==> src/rtl/switch_pkg.sv <==
// Shared types and constants for the 4-port crossbar switch arbiter.
package switch_pkg;

    localparam int unsigned NUM_PORTS = 4;
    localparam int unsigned PTR_W     = 2;

    typedef logic [PTR_W-1:0]     p_type;
    typedef logic [NUM_PORTS-1:0] mask_t;

    typedef enum logic {
        ST_INIT = 1'b0,
        ST_RUN  = 1'b1
    } state_t;

    localparam mask_t MASK_NONE = '0;

    // True when two destination masks share at least one output port.
    function automatic logic mask_hit(input mask_t a, input mask_t b);
        return |(a & b);
    endfunction

endpackage

==> src/rtl/rr_claim.sv <==
// Rotating scan over the ports: each eligible port claims its outputs unless
// an earlier port in the scan already holds any of them.
module rr_claim
    import switch_pkg::*;
(
    input  mask_t i_eligible,
    input  mask_t i_mask [NUM_PORTS],
    input  p_type i_rr_ptr,
    output mask_t o_selected,
    output p_type o_first,
    output mask_t o_claimed,
    output p_type o_src [NUM_PORTS]
);

    logic  w_found;
    p_type w_idx;

    always_comb begin
        o_selected = '0;
        o_first    = '0;
        o_claimed  = '0;
        w_found    = 1'b0;
        w_idx      = '0;
        for (int j = 0; j < NUM_PORTS; j++) begin
            o_src[j] = '0;
        end
        for (int k = 0; k < NUM_PORTS; k++) begin
            w_idx = i_rr_ptr + PTR_W'(k);
            if (i_eligible[w_idx] && !mask_hit(i_mask[w_idx], o_claimed)) begin
                o_selected[w_idx] = 1'b1;
                o_claimed         = o_claimed | i_mask[w_idx];
                if (!w_found) begin
                    o_first = w_idx;
                    w_found = 1'b1;
                end
                for (int j = 0; j < NUM_PORTS; j++) begin
                    if (i_mask[w_idx][j]) begin
                        o_src[j] = w_idx;
                    end
                end
            end
        end
    end

endmodule

==> src/rtl/switch_arbiter.sv <==
// Crossbar arbiter top: registered grants/routing, round-robin pointer and
// saturating conflict counter around the rr_claim scan.
module switch_arbiter
    import switch_pkg::*;
#(
    parameter int unsigned NUM_PORTS = 4,
    parameter int unsigned CNT_W     = 8
) (
    input  logic                 clk,
    input  logic                 rst_n,
    input  logic [NUM_PORTS-1:0] req,
    input  logic [NUM_PORTS-1:0] pkt_dst0,
    input  logic [NUM_PORTS-1:0] pkt_dst1,
    input  logic [NUM_PORTS-1:0] pkt_dst2,
    input  logic [NUM_PORTS-1:0] pkt_dst3,
    output logic [NUM_PORTS-1:0] grant,
    output logic [PTR_W-1:0]     mux_select0,
    output logic [PTR_W-1:0]     mux_select1,
    output logic [PTR_W-1:0]     mux_select2,
    output logic [PTR_W-1:0]     mux_select3,
    output logic [NUM_PORTS-1:0] arb_active,
    output logic [CNT_W-1:0]     conflict_cnt
);

    state_t r_state;
    state_t w_state_nxt;
    logic   w_run;

    mask_t  r_grant;
    mask_t  r_active;
    p_type  r_mux [NUM_PORTS];
    p_type  r_rr_ptr;
    logic [CNT_W-1:0] r_cnt;

    mask_t  w_mask [NUM_PORTS];
    mask_t  w_has_dst;
    mask_t  w_elig;
    mask_t  w_sel;
    mask_t  w_claimed;
    p_type  w_first;
    p_type  w_src [NUM_PORTS];

    assign w_mask[0] = pkt_dst0;
    assign w_mask[1] = pkt_dst1;
    assign w_mask[2] = pkt_dst2;
    assign w_mask[3] = pkt_dst3;

    // First cycle out of reset is held quiet so no grant follows deassertion directly.
    always_ff @(posedge clk or negedge rst_n) begin
        if (!rst_n) begin
            r_state <= ST_INIT;
        end else begin
            r_state <= w_state_nxt;
        end
    end

    always_comb begin
        w_state_nxt = r_state;
        w_run       = 1'b0;
        case (r_state)
            ST_INIT: w_state_nxt = ST_RUN;
            ST_RUN:  w_run       = 1'b1;
            default: w_state_nxt = ST_INIT;
        endcase
    end

    always_comb begin
        for (int i = 0; i < NUM_PORTS; i++) begin
            w_has_dst[i] = (w_mask[i] != MASK_NONE);
        end
    end

    // A port granted this cycle is transmitting; its req is stale until next cycle.
    assign w_elig = w_run ? (req & w_has_dst & ~r_grant) : '0;

    rr_claim u_rr_claim (
        .i_eligible (w_elig),
        .i_mask     (w_mask),
        .i_rr_ptr   (r_rr_ptr),
        .o_selected (w_sel),
        .o_first    (w_first),
        .o_claimed  (w_claimed),
        .o_src      (w_src)
    );

    always_ff @(posedge clk or negedge rst_n) begin
        if (!rst_n) begin
            r_grant  <= '0;
            r_active <= '0;
            r_rr_ptr <= '0;
            r_cnt    <= '0;
            for (int j = 0; j < NUM_PORTS; j++) begin
                r_mux[j] <= '0;
            end
        end else begin
            r_grant  <= w_sel;
            r_active <= w_claimed;
            for (int j = 0; j < NUM_PORTS; j++) begin
                r_mux[j] <= w_src[j];
            end
            if (|w_sel) begin
                r_rr_ptr <= w_first + PTR_W'(1);
            end
            if ((|(w_elig & ~w_sel)) && (r_cnt != {CNT_W{1'b1}})) begin
                r_cnt <= r_cnt + CNT_W'(1);
            end
        end
    end

    assign grant        = r_grant;
    assign arb_active   = r_active;
    assign mux_select0  = r_mux[0];
    assign mux_select1  = r_mux[1];
    assign mux_select2  = r_mux[2];
    assign mux_select3  = r_mux[3];
    assign conflict_cnt = r_cnt;

endmodule

==> config.mk <==
export PLATFORM = ihp-sg13g2
export DESIGN_NAME = switch_arbiter
export DESIGN_NICKNAME = d
export VERILOG_FILES = /design/src/rtl/switch_pkg.sv /design/src/rtl/rr_claim.sv /design/src/rtl/switch_arbiter.sv
export SDC_FILE = /design/constraint.sdc
export NUM_CORES = 1
export LEC_CHECK = 0
export BUFFER_PORTS_ARGS = -buffer_cell sg13g2_buf_2
export CORE_UTILIZATION = 60
export CTS_CLUSTER_SIZE = 8
export DETAILED_ROUTE_END_ITERATION = 8
export PLACE_DENSITY = 0.83
export SYNTH_ARGS = -nofsm -noshare
export SYNTH_HDL_FRONTEND = slang
export SYNTH_SLANG_ARGS = --single-unit
export TNS_END_PERCENT = 10
==> constraint.sdc <==
create_clock -name clk -period 2.2 [get_ports clk]
set_input_delay 0.11 -clock clk [delete_from_list [all_inputs] [get_ports clk]]
set_output_delay 0.11 -clock clk [all_outputs]
set_load 0.01 [all_outputs]
==> flow_summary_export.csv, run 1 <==
group,metric,value,unit
clock_network,cts_num_sinks,27,
worst_setup_path,rrSetupSlack,0.11,ns
yosys,ys_ff_latch,27,
yosys,synthTopCellsByCount,"nand2_1 (38), mux2_1 (33), o21ai_1 (29)",
yosys,synthDominantCellAreaShare,26.2,%
yosys,ys.warnings.count,1,
final_layout,syn2layout_area_growth,5.60,%
route,vias,2758,
worst_setup_path,crit_path_cell_trace,"buf_2 > buf_1 > or3_1 > a21oi_2 > or2_1 > a221oi_1 > buf_1 > nand3_1 > buf_1 > o21ai_1 > o21ai_1 > a221oi_1",
yosys,synth.area.top_cells,"dfrbpq_1 (26%), mux2_1 (12%), mux4_1 (7.5%)",
placed_design,hpwl,8300,µm
placed_design,portBuffers,45,
yosys,synth_cell_type_count,36,
worst_setup_path,crit_path_max_fanout,8,
pwr,power,3.07,mW
timing,timing.final.max_slew_violations,0,
grt,antenna_found_initial,0,
clock_network,path_clk_slew,0.05,ns
worst_setup_path,criticalPathCategory,"flop to flop",
route,avgRoutedWirePerCell,26.5,µm
clock_network,clk_latency,0.20,ns
yosys,synth_comb_area_leader,"simple AND/OR/NAND/NOR gates",
route,drc,0,
timing,drv_fanout,0,
worst_setup_path,required,2.25,ns
final_layout,finalNetCount,415,
route,firstDrtPassIters,4,
worst_setup_path,r2r_end,"mux_select2[1]",
clock_network,htreeDepth,2,
grt,gr-total-overflow,0,
timing,fmax,479,MHz
worst_setup_path,start_kind,"flop",
worst_setup_path,path_buf_inv,4,
worst_setup_path,critPathTopFamily,"buffers and inverters",
yosys,syn_area,5050,µm²
route,initialDrtViolationCount,174,
worst_setup_path,critPathCaptureType,"flop",
pwr,switching_share,37.3,%
timing,period_needed,2.09,ns
worst_setup_path,cpMostUsedCell,"buf_1",
timing,finalHoldViolCount,0,
timing,tns,0,ns
placed_design,place_congestion,0.583,
worst_setup_path,r2r_cells,12,
yosys,synth_xor_area_share,0.575,%
clock_network,numCtsBuffers,5,
route,via_per_inst,7.04,
route,wl,10400,µm
final_layout,antenna_cells,0,
yosys,synth-compound-area-share,16.9,%
pwr,seqPwrFrac,32.5,%
worst_setup_path,cp_data_arrival_time,2.14,ns
yosys,syn_avg_cell_area,14.8,µm²
worst_setup_path,slowest_stage,"a221oi_1",
floorplan,core,7930,µm²
final_layout,final_util,67.3,%
pwr,clkPwrFrac,6.3,%
timing,setup_viol,0,
pwr,vdd_drop_max,0.00483,V
status,outcome,"finished, final reports clean",
pwr,p_int,1.92,mW
worst_setup_path,cpPeakStageDelay,0.22,ns
pwr,p_leak,193,nW
timing,clock_skew,0.00997,ns
final_layout,drive_gt1_share,18.6,%
hold_path,hp-class,"input pin to asynchronous set/reset pin",
timing,worst_slew_pin_slew,0.257,ns
grt,grtUsageTotal,9.04,%
grt,grt_max_degree,9,
grt,grt_pass1_wl,16700,µm
grt,grt_pass1_vias,2696,
floorplan,dieArea,16100,µm²
run,maxCapViolCount,0,
floorplan,initial_core_util,63.7,%
timing,rsz0062_at_grt,"false",
timing,period_share,94.9,%
floorplan,io_pins,46,
pwr,powerDensity,575,nW/µm²
worst_setup_path,reg2reg_from,"r_rr_ptr[0]",
pwr,power_frac_comb,61.2,%
timing,max_slew_margin,89.8,%
yosys,synthesis.nets,364,
clock_network,cts_tree,"built",
clock_network,cts_buffer_depth,2,
yosys,synthFlopType,"dfrbpq_1",
yosys,yosys.area_share.simple,25.0,%
clock_network,cts-root-buf,"buf_4",
floorplan,die_y,127,µm
pwr,p_sw,1.15,mW
yosys,yosys.area.top_type,"dfrbpq_1",
floorplan,fp-row-count,23,
floorplan,tapcell.inserted,0,
yosys,ys_seq_area_share,26.2,%
yosys,synthMuxAreaShare,20.2,%
timing,holdWs,0.138,ns
yosys,synthMostInstantiatedCell,"nand2_1",
route,ant_nets,0,
yosys,synthCells,342,
floorplan,die_x,127,µm
flip-flops by register name, summed over array words and instances, names as in the netlist:
register	flops
conflict_cnt	8
arb_active	4
grant	4
mux_select0	2
mux_select1	2
mux_select2	2
mux_select3	2
r_rr_ptr	2
r_state	1
power by group through the flow:
stage | logic, mW | registers [mW] | clock network, mW
3_5_place_dp | 1.82 | 1.01 | 0
6_report | 1.88 | 0.999 | 0.193
5_1_grt | 2.04 | 1.02 | 0.218
3_3_place_gp | 1.79 | 1.00 | 0
2_1_floorplan | 1.43 | 1.02 | 0
4_1_cts | 1.84 | 0.999 | 0.198
per-stage QoR:
stage               worst slack [ns]  area (µm²)  instances
global placement               0.178        5220        383
detailed placement             0.132        5220        383
CTS                            0.107        5300        389
global route                 0.00467        5340        392
finish                         0.112        5340        392
floorplan                      0.472        5050        342
how the worst max path moves through the flow:
| stage | startpoint | to | slack [ns] | depth (start not counted) |
|---|---|---|---|---|
| after floorplan | r_rr_ptr[1] | conflict_cnt[1] | 0.47 | 13 |
| after global placement | r_rr_ptr[0] | mux_select2[1] | 0.18 | 11 |
| after detailed placement | r_rr_ptr[0] | mux_select2[1] | 0.13 | 11 |
| after CTS | r_rr_ptr[1] | mux_select2[1] | 0.11 | 13 |
| after global routing | r_rr_ptr[0] | mux_select2[1] | 0.005 | 11 |
| final | r_rr_ptr[0] | mux_select2[1] | 0.11 | 12 |
layout by cell type (no fill, tap or decap), types with 8 or more instances in the layout:
cell      netlist  routed
dfrbpq_1       27      26
mux4_1         10      10
a221oi_1        9       9
buf_2           8      51
a21oi_1        18      18
nand3_1        17      17
a22oi_1        14      14
o21ai_1        29      29
and2_1         13      13
buf_1           8      21
nor3_1          9       9
mux2_1         33      33
inv_1          17      18
a21o_1          8       8
nand2_1        38      38
nor2_1         18      18
or2_1           8       8
layout make-up:
class                           count  area, µm²
Multi-Input combinational cell    266       3170
Clock buffer                        5       72.6
Fill cell                         407       2590
Tie cell                            1       7.26
Clock inverter                      1       5.44
Sequential cell                    27       1320
Timing Repair Buffer               75        668
Inverter                           17       92.5
per-layer routing:
| layer | global-route usage (%) | wire [µm] |
|---|---|---|
| Metal5 | 0 | 15 |
| Metal2 | 23.9 | 5400 |
| Metal3 | 13.1 | 4260 |
| Metal4 | 0.594 | 731 |
kinds of logic after synthesis:
kind of cell / after synthesis
other: 1
buffers and inverters: 48
multiplexers: 45
flip-flops: 27
AND/OR/NAND/NOR: 138
AO/OA/AOI/OAI: 81
XOR/XNOR: 2
repair_timing:
| item | 4_1_cts | 5_1_grt |
|---|---|---|
| endpoints found under the setup margin | 0 | 14 |
| setup buffers | 0 | 3 |
| hold buffers | 0 | 0 |
| gates resized for setup | 0 | 3 |
(Power assumes the default switching activity.)
==> run 2: changes to the inputs <==
--- a/config.mk
+++ b/config.mk
@@ -9,7 +9,7 @@
 export CORE_UTILIZATION = 60
 export CTS_CLUSTER_SIZE = 8
 export DETAILED_ROUTE_END_ITERATION = 8
-export PLACE_DENSITY = 0.83
+export PLACE_DENSITY = 0.89
 export SYNTH_ARGS = -nofsm -noshare
 export SYNTH_HDL_FRONTEND = slang
 export SYNTH_SLANG_ARGS = --single-unit
==> run 2 against run 1 <==
  * First-iteration DRC count is 36% higher
  * Clock power hardly changed
  * Via count is 2.2% higher
  * Cell count is 1.3% higher
  * Largest power group unchanged
==> flow_summary_export.csv, run 2 (same netlist as run 1, synthesis figures left out) <==
group,metric,value,unit
floorplan,die_x,127,µm
clock_network,numCtsBuffers,5,
final_layout,final_cell_mix,"buf_2 (51), nand2_1 (38), mux2_1 (33), o21ai_1 (29), buf_1 (28)",
clock_network,cts_num_sinks,27,
floorplan,initial_core_util,63.7,%
route,drc,0,
timing,period_share,94.1,%
clock_network,path_clk_slew,0.06,ns
placed_design,place_area,5260,µm²
timing,tns,0,ns
floorplan,io_pins,46,
final_layout,multi_input_comb_area,3170,µm²
worst_setup_path,r2r_end,"conflict_cnt[1]",
pwr,power_frac_comb,61.4,%
clock_network,cts_buffer_depth,2,
pwr,p_leak,194,nW
timing,drv_fanout,0,
worst_setup_path,required,2.28,ns
timing,fmax,483,MHz
final_layout,largest_reg_flops,8,
final_layout,finalNetCount,420,
grt,grtUsageTotal,9.00,%
placed_design,hpwl,8400,µm
clock_network,htreeDepth,2,
timing,finalHoldViolCount,0,
floorplan,fp-row-count,23,
final_layout,fillers,385,
clock_network,cts_tree,"built",
final_layout,antenna_cells,0,
grt,grt_pass1_wl,16600,µm
grt,gr-total-overflow,0,
grt,metal2_usage,22.8,%
route,vias,2818,
hold_path,hp-class,"input pin to asynchronous set/reset pin",
worst_setup_path,crit_path_cell_trace,"buf_2 > mux2_2 > mux2_1 > nand2_1 > nand4_1 > a221oi_1 > nand3_1 > buf_1 > a21oi_2 > or2_2 > a21o_1",
worst_setup_path,critPathCaptureType,"flop",
pwr,p_int,1.93,mW
timing,timing.final.max_slew_violations,0,
placed_design,portBuffers,45,
worst_setup_path,start_kind,"flop",
worst_setup_path,slowest_stage,"a221oi_1",
worst_setup_path,rrSetupSlack,0.13,ns
placed_design,place_ws,0.113,ns
final_layout,register_area,1320,µm²
timing,holdWs,0.131,ns
route,wl,10500,µm
placed_design,place_inst,389,
timing,setup_viol,0,
pwr,seqPwrFrac,32.3,%
grt,grt_max_degree,9,
final_layout,stdcell_count,397,
grt,grt_pass1_vias,2759,
route,avgRoutedWirePerCell,26.4,µm
grt,grt_use_metal4,1.22,%
worst_setup_path,cp_data_arrival_time,2.15,ns
worst_setup_path,cpPeakStageDelay,0.30,ns
floorplan,core,7930,µm²
placed_design,place_congestion,0.573,
pwr,p_sw,1.16,mW
clock_network,cts-root-buf,"buf_4",
route,ant_nets,0,
timing,max_slew_margin,89.2,%
route,firstDrtPassIters,4,
worst_setup_path,r2r_cells,11,
grt,gr-usage-metal3,13.3,%
status,outcome,"finished, final reports clean",
pwr,clkPwrFrac,6.3,%
worst_setup_path,reg2reg_from,"r_rr_ptr[1]",
timing,fin_ws,0.129,ns
pwr,powerDensity,576,nW/µm²
final_layout,layout_commonest_cell,"buf_2",
pwr,switching_share,37.6,%
final_layout,drive_gt1_share,18.4,%
grt,antenna_found_initial,0,
worst_setup_path,criticalPathCategory,"flop to flop",
route,initialDrtViolationCount,236,
floorplan,die_y,127,µm
pwr,vdd_drop_max,0.00576,V
timing,period_needed,2.07,ns
clock_network,clk_latency,0.20,ns
worst_setup_path,crit_path_max_fanout,7,
grt,busiest_layer,"Metal2",
timing,clock_skew,0.0111,ns
final_layout,syn2layout_area_growth,6.07,%
final_layout,final_area,5360,µm²
floorplan,tapcell.inserted,0,
route,via_per_inst,7.10,
run,maxCapViolCount,0,
timing,worst_slew_pin_slew,0.270,ns
floorplan,dieArea,16100,µm²
[run 2: per-layer routing]
| metal | share of wire, % | wire (µm) | vias to the layer above |
|---|---|---|---|
| Metal5 | 0.038 | 4 | - |
| Metal4 | 9.9 | 1040 | 8 |
| Metal3 | 42 | 4440 | 153 |
| Metal2 | 48 | 5000 | 1288 |
| Metal1 | - | - | 1369 |
[run 2: worst max-delay path, delay by kind of cell (launching register included)]
family	cells	cell delay, ns
AO/OA/AOI/OAI	3	0.52
buffers and inverters	2	0.26
flip-flops	1	0.22
multiplexers	2	0.38
AND/OR/NAND/NOR	4	0.57
[run 2: power groups by stage]
stage | clock, mW | combinational [mW] | sequential, mW
after global routing | 0.218 | 2.06 | 1.01
after CTS | 0.199 | 1.85 | 0.996
final | 0.196 | 1.90 | 0.996
after global placement | 0 | 1.80 | 1.00
after detailed placement | 0 | 1.84 | 1.01
after floorplan | 0 | 1.43 | 1.02
[run 2: worst max-delay path by stage]
stage,from,to,slack [ns],depth (start not counted)
2_1_floorplan,r_rr_ptr[1],conflict_cnt[1],0.47,13
3_3_place_gp,r_rr_ptr[1],conflict_cnt[2],0.18,12
3_5_place_dp,r_rr_ptr[0],mux_select1[1],0.11,12
4_1_cts,r_rr_ptr[1],mux_select1[1],0.08,11
5_1_grt,r_rr_ptr[1],conflict_cnt[1],-0.02,11
6_report,r_rr_ptr[1],conflict_cnt[1],0.13,11
[run 2: final cells by class]
| class | instances | share of cell area, % |
|---|---|---|
| Multi-Input combinational cell | 266 | 59.1 |
| Sequential cell | 27 | 24.7 |
| Timing Repair Buffer | 80 | 12.9 |
| Inverter | 17 | 1.76 |
| Clock buffer | 5 | 1.35 |
| Tie cell | 1 | 0.135 |
| Clock inverter | 1 | 0.102 |
[run 2: repair_timing]
item	CTS	global route
gates resized for setup	0	7
hold buffers	0	0
setup buffers	0	2
setup endpoints to repair	0	16
[run 2: stage by stage]
step | total power, mW | util, %
finish | 3.09 | 67.6
global route | 3.29 | 67.6
CTS | 3.05 | 67.3
detailed placement | 2.85 | 66.3
global placement | 2.80 | 66.3
floorplan | 2.45 | -
